==> src/rtl/soc_boot_copier.sv <==
// Boot copier: Wishbone master that copies WORDS 32-bit words from boot ROM to RAM,
// holding the CPU in reset until the copy succeeds.
module soc_boot_copier #(
    parameter int          AW       = 32,
    parameter int          DW       = 32,
    parameter logic [31:0] SRC_BASE = 32'h0000_0000,
    parameter logic [31:0] DST_BASE = 32'h0000_1000,
    parameter int          WORDS    = 64,
    parameter int          TIMEOUT  = 255
) (
    input  logic          clk,
    input  logic          rst,
    input  logic          start_i,
    output logic [AW-1:0] wb_adr_o,
    output logic [DW-1:0] wb_dat_o,
    output logic [3:0]    wb_sel_o,
    output logic          wb_we_o,
    output logic          wb_cyc_o,
    output logic          wb_stb_o,
    input  logic [DW-1:0] wb_dat_i,
    input  logic          wb_ack_i,
    input  logic          wb_err_i,
    input  logic          wb_rty_i,
    output logic          busy_o,
    output logic          done_o,
    output logic          error_o,
    output logic          cpu_rst_o
);

    localparam logic [2:0] S_IDLE  = 3'd0;
    localparam logic [2:0] S_READ  = 3'd1;
    localparam logic [2:0] S_WRITE = 3'd2;
    localparam logic [2:0] S_DONE  = 3'd3;
    localparam logic [2:0] S_ERROR = 3'd4;

    localparam logic [AW-1:0] SRC_A    = AW'(SRC_BASE);
    localparam logic [AW-1:0] DST_A    = AW'(DST_BASE);
    localparam logic [15:0]   LAST_IDX = 16'(WORDS - 1);
    localparam logic [15:0]   TMO_LAST = 16'(TIMEOUT - 1);

    logic [2:0]    state_q, state_d;
    logic [15:0]   idx_q, idx_d;
    logic [15:0]   tmo_q, tmo_d;
    logic          start_q, start_d;
    logic          arm_q, arm_d;
    logic          stb_q, stb_d;
    logic          we_q, we_d;
    logic [3:0]    sel_q, sel_d;
    logic [AW-1:0] adr_q, adr_d;
    logic [DW-1:0] dat_q, dat_d;
    logic          busy_q, busy_d;
    logic          done_q, done_d;
    logic          err_q, err_d;
    logic          cpu_rst_q, cpu_rst_d;

    function automatic logic [AW-1:0] word_addr(input logic [AW-1:0] base, input logic [15:0] i);
        return base + (AW'(i) << 2);
    endfunction

    always_comb begin
        state_d = state_q;
        idx_d   = idx_q;
        tmo_d   = tmo_q;
        start_d = start_i;
        // arm_q keeps a start level held across reset release from looking like an edge
        arm_d   = 1'b1;
        stb_d   = stb_q;
        we_d    = we_q;
        adr_d   = adr_q;
        dat_d   = dat_q;

        case (state_q)
            S_IDLE: begin
                if (arm_q && start_i && !start_q) begin
                    state_d = S_READ;
                    idx_d   = 16'd0;
                    tmo_d   = 16'd0;
                    stb_d   = 1'b1;
                    we_d    = 1'b0;
                    adr_d   = word_addr(SRC_A, 16'd0);
                end
            end
            S_READ, S_WRITE: begin
                if (stb_q) begin
                    if (wb_err_i || wb_rty_i) begin
                        stb_d   = 1'b0;
                        state_d = S_ERROR;
                    end else if (wb_ack_i) begin
                        stb_d = 1'b0;
                        if (state_q == S_READ) dat_d = wb_dat_i;
                    end else if (tmo_q == TMO_LAST) begin
                        stb_d   = 1'b0;
                        state_d = S_ERROR;
                    end else begin
                        tmo_d = tmo_q + 16'd1;
                    end
                end else begin
                    // stb low inside READ/WRITE is the mandatory idle cycle after an ack
                    tmo_d = 16'd0;
                    if (state_q == S_READ) begin
                        state_d = S_WRITE;
                        stb_d   = 1'b1;
                        we_d    = 1'b1;
                        adr_d   = word_addr(DST_A, idx_q);
                    end else if (idx_q == LAST_IDX) begin
                        state_d = S_DONE;
                    end else begin
                        state_d = S_READ;
                        idx_d   = idx_q + 16'd1;
                        stb_d   = 1'b1;
                        we_d    = 1'b0;
                        adr_d   = word_addr(SRC_A, idx_q + 16'd1);
                    end
                end
            end
            default: ;
        endcase

        sel_d     = stb_d ? 4'hF : 4'h0;
        busy_d    = (state_d == S_READ) || (state_d == S_WRITE);
        done_d    = (state_d == S_DONE);
        err_d     = (state_d == S_ERROR);
        cpu_rst_d = (state_d != S_DONE);
    end

    always_ff @(posedge clk or posedge rst) begin
        if (rst) begin
            state_q   <= S_IDLE;
            idx_q     <= '0;
            tmo_q     <= '0;
            start_q   <= 1'b0;
            arm_q     <= 1'b0;
            stb_q     <= 1'b0;
            we_q      <= 1'b0;
            sel_q     <= 4'h0;
            adr_q     <= '0;
            dat_q     <= '0;
            busy_q    <= 1'b0;
            done_q    <= 1'b0;
            err_q     <= 1'b0;
            cpu_rst_q <= 1'b1;
        end else begin
            state_q   <= state_d;
            idx_q     <= idx_d;
            tmo_q     <= tmo_d;
            start_q   <= start_d;
            arm_q     <= arm_d;
            stb_q     <= stb_d;
            we_q      <= we_d;
            sel_q     <= sel_d;
            adr_q     <= adr_d;
            dat_q     <= dat_d;
            busy_q    <= busy_d;
            done_q    <= done_d;
            err_q     <= err_d;
            cpu_rst_q <= cpu_rst_d;
        end
    end

    assign wb_adr_o  = adr_q;
    assign wb_dat_o  = dat_q;
    assign wb_sel_o  = sel_q;
    assign wb_we_o   = we_q;
    assign wb_cyc_o  = stb_q;
    assign wb_stb_o  = stb_q;
    assign busy_o    = busy_q;
    assign done_o    = done_q;
    assign error_o   = err_q;
    assign cpu_rst_o = cpu_rst_q;

endmodule

==> config.mk <==
export PLATFORM = asap7
export DESIGN_NAME = soc_boot_copier
export DESIGN_NICKNAME = d
export VERILOG_FILES = /design/src/rtl/soc_boot_copier.sv
export SDC_FILE = /design/constraint.sdc
export NUM_CORES = 1
export LEC_CHECK = 0
export BUFFER_PORTS_ARGS = -buffer_cell BUFx3_ASAP7_75t_R
export CAP_MARGIN = 20
export CORE_MARGIN = 1
export CORE_UTILIZATION = 43
export CORNER = TC
export DETAILED_ROUTE_END_ITERATION = 6
export GPL_ROUTABILITY_DRIVEN = 0
export GPL_TIMING_DRIVEN = 0
export PLACE_DENSITY = 0.76
export SLEW_MARGIN = 20
export SYNTH_ARGS = -nofsm -noshare
export SYNTH_HDL_FRONTEND = slang
export SYNTH_SLANG_ARGS = --single-unit
==> constraint.sdc <==
# times in ps, capacitances in fF
create_clock -name clk -period 465 [get_ports clk]
set_input_delay 23.25 -clock clk [delete_from_list [all_inputs] [get_ports clk]]
set_output_delay 23.25 -clock clk [all_outputs]
set_load 1 [all_outputs]
# ---- After elaboration in Yosys (flattened, before gate mapping)
# Cells that the tools add are included.
dict set report word_totals {
  inputBits 38
  wordCells 84
  register_bits 111
}
dict set report classes {
  n_bitwise 1
  addsub 3
  mux 37
  n_reduce_logical 12
  eq_ne 17
}
# op n
set op_table {}
lappend op_table {{$mux 16} 8}
lappend op_table {{$mux 32} 4}
lappend op_table {{$pmux 16 s2} 2}
lappend op_table {{$pmux 32 s2} 1}
lappend op_table {{$add 16x1->16 const B} 2}
lappend op_table {{$add 13x18->19 const A} 1}
lappend op_table {{$eq 16x6->1 const B} 1}
lappend op_table {{$eq 16x8->1 const B} 1}
lappend op_table {{$mux 3} 5}
lappend op_table {{$reduce_and 5->1} 3}
lappend op_table {{$ne 3x3->1 const B} 4}
lappend op_table {{$mux 1} 11}
lappend op_table {{$eq 3x2->1 const B} 3}
lappend op_table {{$ne 2x2->1 const B} 4}
lappend op_table {{$eq 3x1->1 const B} 2}
lappend op_table {{$pmux 3 s2} 1}
lappend op_table {{$mux 2} 2}
lappend op_table {{$mux 4} 1}
lappend op_table {{$pmux 1 s2} 2}
lappend op_table {{$reduce_and 4->1} 1}
lappend op_table {{$eq 3x3->1 const B} 1}
lappend op_table {{$logic_not 3->1} 1}
lappend op_table {{$ne 3x2->1 const B} 1}
lappend op_table {{$logic_and 1x1->1} 2}
lappend op_table {{5 further kinds} 6}

# ---- Depth between registers and ports, before layout
# Gate-level depths: netlist of the first run.
dict set report logic_depth {
  word_depth 8
  ltp_mapped 8
  depth_no_buf 7
}

# ---- Worst setup path before layout of the first run
# Ideal clock, no wire load.
dict set report synth_timing {
  path_type {reg2reg}
  from {reg tmo_q[1]}
  to {reg tmo_q[8]}
  slack_ps 135.2
  path_stages_with_launch 8
  setup_ps 18.8
  required_ps 446.2
  t_arrival_ps 311.1
  cell_sequence {DFFASRHQNx1 -> OR4x1 -> OR5x1 -> OAI21x1 -> BUFx6f -> AOI211x1 -> XNOR2x2 -> AND2x2}
}
dict set report synth_between {
  elab_chain_len 6
  elab_cells_between_ends 9
  cone_classes {add/sub (1); eq/ne (2); mux (5); reduce/logical (1)}
}
# element line_no
set synth_lines {}
lappend synth_lines {{start, declared} 43} ;# logic [15:0] tmo_q, tmo_d;
lappend synth_lines {{start signal, assigned} 145} ;# tmo_q <= tmo_d;
lappend synth_lines {{$add 16x1->16} 95} ;# tmo_d = tmo_q + 16'd1;
lappend synth_lines {{$mux 16} 91} ;# end else if (tmo_q == TMO_LAST) begin
lappend synth_lines {{$mux 16} 88} ;# end else if (wb_ack_i) begin
lappend synth_lines {{$mux 16} 85} ;# if (wb_err_i || wb_rty_i) begin
lappend synth_lines {{$mux 16} 84} ;# if (stb_q) begin
lappend synth_lines {{$pmux 16 s2} 72} ;# case (state_q)
# Several ways; a longest one is shown, not always the timed one. The select of a mux whose other input is x is not followed.
# A chain may end at the register's enable or synchronous reset.

# ---- Worst setup path in the final report of the first run
dict set report layout_timing {
  from {reg idx_q[1]}
  to {reg adr_q[6] (netlist: wb_adr_o[6])}
}
dict set report layout_between {
  elab_chain_len 5
  elab_cells_between_ends 9
  cone_classes {add/sub (2); eq/ne (2); mux (4); reduce/logical (1)}
}
# element line_no
set layout_lines {}
lappend layout_lines {{start, declared} 42} ;# logic [15:0] idx_q, idx_d;
lappend layout_lines {{start signal, assigned} 144} ;# idx_q <= idx_d;
lappend layout_lines {{$add 16x1->16} 112} ;# adr_d = word_addr(SRC_A, idx_q + 16'd1);
lappend layout_lines {{$mux 32} 105} ;# end else if (idx_q == LAST_IDX) begin
lappend layout_lines {{$mux 32} 100} ;# if (state_q == S_READ) begin
lappend layout_lines {{$mux 32} 84}
lappend layout_lines {{$pmux 32 s2} 72}
lappend layout_lines {{end signal, assigned} 151} ;# adr_q <= adr_d;
lappend layout_lines {{end, declared} 49} ;# logic [AW-1:0] adr_q, adr_d;
# Several ways; a longest one is shown, not always the timed one. The select of a mux whose other input is x is not followed.

==> flow_summary_export.csv, run 1 <==
group,metric,value,unit
run_status,status,"finished, final reports clean",
pwr,power_frac_clock,0.359,
floorplan,die_area,223,um^2
setup_path,r2r_start,"idx_q[1]",
hold_path,worstHoldPathType,"input pin to flip-flop",
timing,final_hold_viol_count,0,
pwr,ir_drop,1540,uV
hold_path,holdPathStages,4,
setup_path,slowest_stage,"DFFASRHQNx1",
floorplan,die_width,14.9,um
global_route,grt_usage,0.0847,
clocking,cts_htree_levels,3,
clocking,clockBufferDepth,2,
global_route,first_global_vias,5346,
floorplan,num_rows,47,
clocking,cts_root_buffer,"BUFx4",
clocking,cts_setup_buffers,0,
floorplan,initial_core_util,0.440,
finish,antenna_cells,0,
setup_path,r2r-end,"wb_adr_o[6]",
pwr,power.density,3590,nW/um^2
timing,finClkSkew,4.86,ps
detailed_routing,wire_per_inst,1.69,um
clocking,cts_tree,"done",
global_route,grt_max_degree,36,
setup_path,cpPeakStageDelay,83,ps
logic_synthesis,synth.avg_cell_area,0.140,um^2
timing,slew_violations,0,
timing,tightestPinTransition,113,ps
logic_synthesis,yosysSeqAreaShare,0.484,
timing,post-route-period-util,0.805,
detailed_routing,drt_iter0_drc,171,
floorplan,fp.dieH,14.9,um
pwr,swShare,0.289,
pwr,p_leak,86.8,nW
finish,instances_no_fill,899,
clocking,clkTransAtPathRegs,27,ps
logic_synthesis,yosys_warnings,1,
detailed_routing,wirelength,1.52,mm
clocking,numCtsBuffers,9,
finish,drive_above_1_share,0.404,
pwr,power,0.341,mW
detailed_routing,dr.pass1.iters,4,
setup_path,cp_num_buf_inv,2,
pwr,seqPwrFrac,0.514,
global_route,grt.overflow.total,0,
setup_path,regToRegSetupSlack,91,ps
detailed_routing,vias,5609,
setup_path,cp-start-kind,"flip-flop",
logic_synthesis,postSynthCellCount,515,
placement,place_inst,814,
pwr,power_frac_comb,0.127,
logic_synthesis,synth.cell_area,72.1,um^2
setup_path,required,513,ps
timing,fin_crit,374,ps
hold_path,hold_end,"state_q[0]",
logic_synthesis,synth_cell_types,34,
clocking,post_cts_resized,0,
flow_run,drv_cap,0,
timing,max-slew-margin-rel,0.646,
logic_synthesis,yosys_register_bits,92,
pwr,p_int,0.243,mW
clocking,cts.sinks,92,
setup_path,endpoint_kind,"flip-flop",
setup_path,worstPathCellList,"OR5x1 -> BUFx3 -> NOR2x1 -> AND4x1 -> AO21x1 -> BUFx2 -> AO221x1",
setup_path,path_class,"flip-flop to flip-flop",
floorplan,ios,113,
finish,syn2layout_area_growth,32.1,%
timing,finalSetupViolCount,0,
detailed_routing,drc_errors,0,
clocking,ctsHoldBuffers,71,
placement,io_buffer_count,97,
finish,nNetsFinal,840,
pwr,power_switching,0.0985,mW
setup_path,critPathMaxFanout,10,
clocking,clkLatencyLatePin,66,ps
global_route,grt_pass1_wl,2.52,mm
timing,rsz0062_at_grt,"no",
hold_path,min-delay-start,"wb_rty_i",
placement,hpwl,1.12,mm
setup_path,cpLargestDelayFamily,"simple AND/OR/NAND/NOR gates",
detailed_routing,avgViaCountPerCell,6.24,
floorplan,core_area,164,um^2
setup_path,rr_worst_depth,7,
detailed_routing,antenna_left,0,
timing,timing.fmax,2.67,GHz
setup_path,crit_arrival,422,ps
-- layout make-up --
cell class / instances / area, um^2
Timing Repair Buffer: 170 / 14.3
Sequential cell: 92 / 34.9
Clock inverter: 4 / 0.321
Tap cell: 94 / 2.74
Tie cell: 108 / 4.72
Inverter: 84 / 3.72
Buffer: 42 / 3.25
Fill cell: 813 / 68.6
Multi-Input combinational cell: 295 / 30.2
Clock buffer: 10 / 1.09
-- synth_stat cells (all sizes together) --
cell / n / share of area
NAND3: 2 / 0.0045
OR5: 5 / 0.0081
OR2: 17 / 0.021
DFFASRHQN: 92 / 0.48
OA21: 45 / 0.064
OA211: 4 / 0.0065
AO221: 2 / 0.0040
OR4: 14 / 0.020
INV: 84 / 0.051
OAI21: 16 / 0.026
OA31: 2 / 0.0061
NOR3: 1 / 0.0022
AND2: 16 / 0.020
OR3: 19 / 0.023
AND4: 7 / 0.0099
AO21: 29 / 0.035
TIELO: 1 / 0.00061
AOI21: 5 / 0.0081
BUF: 42 / 0.045
AOI211: 3 / 0.0073
NOR2: 9 / 0.011
AO22: 6 / 0.011
XNOR2: 5 / 0.011
XOR2: 7 / 0.016
TIEHI: 1 / 0.00061
AO32: 11 / 0.018
AND3: 15 / 0.018
AO31: 1 / 0.0032
NAND2: 54 / 0.066
-- power by group through the flow --
stage / combinational (mW) / sequential, mW / clock [mW]
2_1_floorplan: 0.0183 / 0.182 / 0
3_3_place_gp: 0.0303 / 0.182 / 0
3_5_place_dp: 0.0324 / 0.181 / 0
4_1_cts: 0.0427 / 0.175 / 0.124
5_1_grt: 0.0459 / 0.175 / 0.132
6_report: 0.0433 / 0.175 / 0.123
-- how the worst max path moves through the flow --
stage	slack, ps	end	start	depth (start not counted)
after global routing	79	wb_adr_o[6]	idx_q[1]	7
after detailed placement	99	wb_adr_o[6]	idx_q[1]	7
after global placement	-11	cpu_rst_o	rst	2
final	91	wb_adr_o[6]	idx_q[1]	7
after floorplan	91	cpu_rst_o	rst	1
after CTS	96	wb_adr_o[6]	idx_q[1]	7
-- sequential cells by signal, indices dropped and copies added, names as in the netlist --
signal,flops
wb_adr_o,17
error_o,1
state_q,3
cpu_rst_o,1
arm_q,1
wb_dat_o,32
wb_sel_o,1
start_q,1
tmo_q,16
done_o,1
busy_o,1
idx_q,16
wb_we_o,1
-- layer usage --
metal	vias to the layer above	wire, um	global-route usage
M1	2144	-	-
M2	3063	573	0.194
M3	341	747	0.168
M4	61	147	0.0260
M5	0	50	0.0272
M6	0	0	0
M7	-	0	0
-- kinds of logic (layout without fill, tap and decap cells) --
family / Yosys count / in the layout / synth area share
compound gates: 124 / 124 / 0.189
xor+xnor: 12 / 12 / 0.0267
buf+inv: 126 / 310 / 0.0963
flops: 92 / 92 / 0.484
other cells: 2 / 108 / 0.00121
simple gates: 159 / 159 / 0.203
-- layout by cell type, fill, tap and decap left out, types with 2 or more instances in the layout --
| cell | instances |
|---|---|
| XNOR2x2 | 5 |
| AO21x1 | 29 |
| XOR2x2 | 7 |
| AOI211x1 | 3 |
| OA21x2 | 45 |
| AND3x1 | 15 |
| TIELOx1 | 15 |
| OAI21x1 | 16 |
| AO221x1 | 2 |
| INVx4 | 2 |
| OA211x2 | 4 |
| INVx3 | 3 |
| BUFx2 | 106 |
| BUFx3 | 102 |
| AOI21x1 | 5 |
| NAND2x1 | 54 |
| INVx1 | 82 |
| NAND3x1 | 2 |
| AO22x1 | 6 |
| AND2x2 | 15 |
| AO32x1 | 11 |
| OR5x1 | 5 |
| BUFx16f | 2 |
| OA31x2 | 2 |
| OR3x1 | 19 |
| NOR2x1 | 9 |
| OR4x1 | 14 |
| AND4x1 | 7 |
| BUFx4 | 9 |
| TIEHIx1 | 93 |
| OR2x2 | 17 |
| DFFASRHQNx1 | 92 |
-- tightest hold or removal path: stages --
cell and delay (ps):
BUFx3 14, OR4x1 15, BUFx2 17, OAI21x1 16
-- metrics by stage --
step / setup TNS, ps / instance area, um^2 / setup WS [ps] / util / hold WS (ps)
detailed placement: 0 / 88.6 / 99.2 / 0.541 / 28.9
global route: 0 / 95.2 / 79.4 / 0.581 / 0.871
CTS: 0 / 95.2 / 95.6 / 0.581 / 2.20
floorplan: 0 / 76.7 / 90.7 / - / 12.9
finish: 0 / 95.2 / 90.9 / 0.581 / 4.45
global placement: -11.2 / 87.9 / -11.2 / 0.537 / 28.7
No activity file was read; power rests on OpenSTA's default activity.
==> run 2, diff against run 1 <==
- PLACE_DENSITY: 0.76 -> 0.79
- clock period: 465 -> 305 ps (I/O delays scaled with it)
==> run 2 against run 1 <==
The run now ends with setup timing unresolved. Fmax grew 16%. Routed wire length increased by 18%. Die area did not move. Combinational power is 75% higher. Largest cell class unchanged. First-iteration DRC count fell by 16%. Register-to-register slack worse by 110 ps. Critical path depth unchanged. Hold slack improved by 4.8 ps. Flip-flop and latch count is the same. Non-clock buffer count is 101 higher.
==> flow_summary_export.csv, run 2 (same netlist as run 1, synthesis figures left out) <==
group,metric,value,unit
detailed_routing,drt_iter0_drc,144,
detailed_routing,antenna_left,0,
timing,whs,9.27,ps
global_route,grt_max_degree,39,
setup_path,regToRegSetupSlack,-17,ps
hold_path,worstHoldPathType,"input pin to flip-flop",
timing,finalSetupViolCount,30,
finish,utilization,0.650,
setup_path,crit_arrival,373,ps
global_route,first_global_vias,5765,
clocking,clockBufferDepth,2,
finish,instances_no_fill,1002,
global_route,grt.overflow.total,0,
run_status,status,"finished, violations left",
placement,hpwl,1.12,mm
placement,dpl_worst_slack,-45.5,ps
placement,place_inst,814,
pwr,p_leak,111,nW
detailed_routing,wire_per_inst,1.79,um
timing,max-slew-margin-rel,0.621,
global_route,grt_usage,0.0949,
setup_path,cp-start-kind,"flip-flop",
setup_path,endpoint_kind,"flip-flop",
finish,final_common_cell,"BUFx3",
finish,final_cell_mix,"156 x BUFx3, 135 x BUFx2, 93 x TIEHIx1",
finish,largest_reg_flops,32,
clocking,clkTransAtPathRegs,32,ps
clocking,clkLatencyLatePin,67,ps
floorplan,die_width,14.9,um
timing,worst_slack,-17.3,ps
finish,antenna_cells,0,
detailed_routing,dr.pass1.iters,4,
clocking,numCtsBuffers,9,
hold_path,min-delay-start,"wb_ack_i",
timing,final_hold_viol_count,0,
floorplan,initial_core_util,0.440,
setup_path,critPathMaxFanout,3,
timing,fin_crit,322,ps
clocking,cts.sinks,92,
placement,io_buffer_count,97,
floorplan,num_rows,47,
floorplan,fp.dieH,14.9,um
finish,syn2layout_area_growth,47.6,%
global_route,grt_pass1_wl,2.79,mm
timing,timing.fmax,3.10,GHz
finish,nNetsFinal,941,
pwr,power.density,5290,nW/um^2
floorplan,core_area,164,um^2
floorplan,die_area,223,um^2
timing,finClkSkew,5.12,ps
setup_path,r2r-end,"tmo_q[14]",
setup_path,path_class,"flip-flop to flip-flop",
flow_run,drv_cap,0,
timing,post-route-period-util,1.06,
floorplan,ios,113,
timing,rsz0062_at_grt,"yes",
clocking,cts_htree_levels,3,
hold_path,hold_end,"error_o",
setup_path,rr_worst_depth,7,
pwr,ir_drop,2350,uV
timing,tightestPinTransition,121,ps
setup_path,required,356,ps
detailed_routing,wirelength,1.80,mm
run_status,violations,"setup timing",
clocking,cts_tree,"done",
timing,slew_violations,0,
hold_path,holdPathStages,5,
clocking,cts_root_buffer,"BUFx4",
detailed_routing,drc_errors,0,
setup_path,r2r_start,"tmo_q[1]",
detailed_routing,vias,6265,
detailed_routing,avgViaCountPerCell,6.25,
finish,drive_above_1_share,0.486,
[run 2: cell types whose count changed in the layout (fill, tap and decap cells not counted), moves of 3 or more]
cell / change
INVx5: +3
BUFx3: +54
AO22x2: +4
BUFx12f: +4
AO22x1: -4
BUFx2: +29
BUFx6f: +15
[run 2: per-stage QoR]
step	TNS, ps	total power [mW]	cell area [um^2]
5_1_grt	-418	0.578	106
4_1_cts	-146	0.560	103
3_3_place_gp	-1591	0.323	88.1
6_report	-210	0.563	106
2_1_floorplan	-220	0.304	76.9
3_5_place_dp	-1781	0.326	88.8
[run 2: power by group]
| group | switching [mW] | internal [mW] |
|---|---|---|
| Combinational | 0.0340 | 0.0418 |
| Sequential | 0.00273 | 0.264 |
| Clock | 0.138 | 0.0813 |
[run 2: worst max-delay path by stage]
stage             start         to  depth (start not counted)
2_1_floorplan  tmo_q[1]   tmo_q[8]                          7
3_3_place_gp   idx_q[1]   idx_q[8]                          8
3_5_place_dp   idx_q[1]   idx_q[9]                          8
4_1_cts        tmo_q[1]   tmo_q[8]                          8
5_1_grt        idx_q[1]  idx_q[14]                          7
6_report       tmo_q[1]  tmo_q[14]                          7
[run 2: critical path: stages (launching register included)]
cell,delay (ps)
DFFASRHQNx1,73
BUFx3,27
OR4x1,41
OR3x1,35
OR4x1,43
OR3x1,32
XOR2x2,34
AND2x2,19
[run 2: layout make-up]
class | instances | area, um^2
fillers | 660 | 57.4
flip-flops and latches | 92 | 34.9
multi-input cells | 295 | 30.8
repair buffers | 273 | 23.4
tie cells | 108 | 4.72
plain buffers | 40 | 4.11
inverters | 84 | 3.75
well taps | 94 | 2.74
clock buffers | 10 | 1.12
clock inverters | 6 | 0.889
[run 2: what timing repair did]
item,4_1_cts,5_1_grt
pin swaps,32,42
gates cloned,1,4
hold buffers,106,2
endpoints found under the hold margin,62,2
setup buffers,45,18
endpoints found under the setup margin,81,81
resized for setup,23,28
[run 2: routing by layer]
metal | GRT usage | up-vias | routed length (um) | share of wire
M1 | - | 2347 | - | -
M2 | 0.206 | 3404 | 606 | 0.34
M3 | 0.202 | 446 | 947 | 0.53
M4 | 0.0193 | 68 | 173 | 0.096
M5 | 0.0334 | 0 | 67 | 0.037
M6 | 0 | 0 | 0 | 0
M7 | 0 | - | 0 | 0
==> run 3, diff against run 2 <==
- ABC_AREA: not set -> 1
- CAP_MARGIN: 20 -> 0
- MAX_ROUTING_LAYER: not set -> M5
- PLACE_DENSITY: 0.79 -> 0.78
==> run 3 against run 2 <==
Core utilization shrank 4.5 points. First-iteration DRC count shrank 32%. Fmax grew 5.8%. Clock skew is essentially flat. Critical endpoint is now idx_q[13]. Area after synthesis grew 5.7%. Largest power group unchanged. Non-clock buffer count shrank 52. The run now ends clean. Sequential power shrank 14%. Register-to-register slack gained 18 ps. Critical path depth grew 2. Flip-flop and latch count is the same. Worst setup slack gained 18 ps. Total power shrank 11%.
==> flow_summary_export.csv, run 3 <==
group,metric,value,unit
run_status,status,"finished, final reports clean",
logic_synthesis,synth.largest_area_cell,"DFFASRHQNx1",
detailed_routing,dr.pass1.iters,4,
setup_path,path_class,"flip-flop to flip-flop",
logic_synthesis,netlist_top_cells_count,"102 x INVx1, 92 x DFFASRHQNx1, 54 x AO21x1, 54 x NOR2x1, 46 x AND3x1",
setup_path,critPathMaxFanout,5,
pwr,p_int,0.348,mW
finish,syn2layout_area_growth,39.5,%
finish,final_cell_mix,"146 x BUFx3, 101 x BUFx2, 98 x INVx1",
timing,max-slew-margin-rel,0.771,
detailed_routing,wire_per_inst,1.62,um
timing,post-route-period-util,0.999,
pwr,power_frac_clock,0.432,
clocking,numCtsBuffers,9,
logic_synthesis,synth_area_leaders,"DFFASRHQNx1 46%, AO21x1 6.2%, NOR2x1 6.2%",
logic_synthesis,yosysSeqAreaShare,0.458,
timing,slew_violations,0,
finish,nNetsFinal,948,
hold_path,worstHoldPathType,"input pin to flip-flop",
pwr,power.density,4720,nW/um^2
placement,io_buffer_count,97,
finish,antenna_cells,0,
detailed_routing,wirelength,1.64,mm
placement,place_inst,873,
floorplan,fp.dieH,15.3,um
pwr,power_switching,0.154,mW
detailed_routing,drc_errors,0,
floorplan,die_width,15.3,um
clocking,clkTransAtPathRegs,30,ps
timing,rsz0062_at_grt,"yes",
logic_synthesis,synth.most_common_cell,"INVx1",
placement,hpwl,1.14,mm
global_route,grt_max_degree,31,
logic_synthesis,yosysTopAreaCellShare,0.458,
logic_synthesis,synth.cell_area,76.2,um^2
clocking,cts.sinks,92,
pwr,seqPwrFrac,0.456,
setup_path,cp-start-kind,"flip-flop",
clocking,cts_root_buffer,"BUFx4",
detailed_routing,vias,6049,
floorplan,initial_core_util,0.434,
detailed_routing,avgViaCountPerCell,5.97,
logic_synthesis,synth.avg_cell_area,0.134,um^2
finish,instances_no_fill,1013,
finish,multi_input_area,34.3,um^2
timing,final_hold_viol_count,0,
finish,ff_latch_area,34.9,um^2
global_route,grt_usage,0.112,
logic_synthesis,yosys_most_used_dff,"DFFASRHQNx1",
setup_path,crit_arrival,353,ps
setup_path,endpoint_kind,"flip-flop",
floorplan,ios,113,
clocking,clockBufferDepth,2,
finish,final_cell_area,106,um^2
pwr,power_frac_comb,0.112,
global_route,grt.overflow.total,0,
logic_synthesis,yosys_warnings,1,
clocking,cts_htree_levels,3,
timing,timing.fmax,3.28,GHz
floorplan,die_area,234,um^2
logic_synthesis,synth_async_sr_flop_share,1.00,
finish,largest_reg_flops,32,
logic_synthesis,yosys_register_bits,92,
timing,fin_crit,305,ps
setup_path,required,353,ps
detailed_routing,antenna_left,0,
timing,finClkSkew,5.11,ps
pwr,p_leak,104,nW
logic_synthesis,postSynthCellCount,569,
setup_path,regToRegSetupSlack,0.3,ps
timing,finalSetupViolCount,0,
floorplan,num_rows,49,
global_route,grt_pass1_wl,2.60,mm
flow_run,drv_cap,0,
placement,dpl_cell_area,93.2,um^2
global_route,first_global_vias,5430,
finish,final.fill_count,864,
clocking,cts_tree,"done",
pwr,swShare,0.307,
timing,tightestPinTransition,73.4,ps
finish,drive_above_1_share,0.395,
detailed_routing,drt_iter0_drc,98,
pwr,ir_drop,1930,uV
logic_synthesis,synth_cell_types,32,
clocking,clkLatencyLatePin,67,ps
floorplan,core_area,176,um^2
finish,final_common_cell,"BUFx3",
-- run 3: cell count changes after synthesis, sizes merged, moves of 16 or more --
cell,previous run,this run
OR2,17,1
OAI21,16,34
AO21,29,56
NOR2,9,56
INV,84,108
OA21,45,5
AND3,15,46
-- run 3: final cells by class --
cell class                 instances  area share
clock buffer                      12      0.0132
tie                              108      0.0444
clock inverter                     4     0.00343
inverter                         108      0.0470
tap                               98      0.0269
sequential                        92       0.328
buffer                            37      0.0307
timing repair buffer             224       0.183
multi-input combinational        330       0.323
-- run 3: metal layers --
layer,track usage,wire length [um],vias to the layer above,share of wire
M3,0.168,788,365,0.48
M7,-,0,-,0
M2,0.205,597,3274,0.36
M5,0.0324,63,0,0.038
M1,-,-,2357,-
M4,0.0185,194,53,0.12
M6,-,0,0,0
-- run 3: power groups by stage --
stage / Sequential (mW) / Combinational [mW] / Clock (mW)
2_1_floorplan: 0.237 / 0.0209 / 0
3_3_place_gp: 0.237 / 0.0341 / 0
3_5_place_dp: 0.237 / 0.0383 / 0
4_1_cts: 0.229 / 0.0545 / 0.220
5_1_grt: 0.229 / 0.0596 / 0.231
6_report: 0.229 / 0.0562 / 0.217
-- run 3: through the flow --
step                TNS [ps]  hold slack [ps]  setup slack (ps)  power (mW)  utilization
finish                     0             8.94             0.320       0.502        0.605
global route            -170             6.83             -8.29       0.519        0.605
CTS                    -9.71            0.300             -2.65       0.503        0.584
detailed placement      -596             20.9             -36.3       0.275        0.530
global placement        -532             20.8             -32.1       0.271        0.525
floorplan              -33.1             4.87             -4.26       0.258            -
-- run 3: critical path, stage by stage (launching register included) --
cell	delay, ps
DFFASRHQNx1	82
NOR2x1	27
NAND3x1	20
NOR3x1	29
NAND2x2	19
AOI21x1	30
NOR3x1	32
NAND2x1	22
INVx1	13
NOR2x1	12
-- run 3: worst paths after layout --
check	startpoint	endpoint	depth (start not counted)
max	idx_q[0]	idx_q[13]	9
min	wb_ack_i	tmo_q[3]	5
max reg2reg	idx_q[0]	idx_q[13]	9
min reg2reg	idx_q[14]	idx_q[14]	1
max in group asynchronous	rst	idx_q[10]	7
min in group asynchronous	rst	wb_dat_o[5]	6
-- run 3: logic make-up (layout without fill, tap and decap cells) --
group	count (synthesis)	count (layout)	share of synthesized area
compound gates	123	123	0.168
simple gates	190	190	0.233
xor+xnor	17	17	0.0358
buf+inv	145	385	0.104
flops	92	92	0.458
other cells	2	108	0.00115
-- run 3: timing repair --
| item | in CTS | in global routing |
|---|---|---|
| endpoints found under the hold margin | 98 | 1 |
| cloned | 2 | 0 |
| setup endpoints to repair | 45 | 77 |
| setup buffers | 21 | 27 |
| pin swaps | 7 | 15 |
| hold buffers | 73 | 1 |
| gates resized for setup | 11 | 29 |
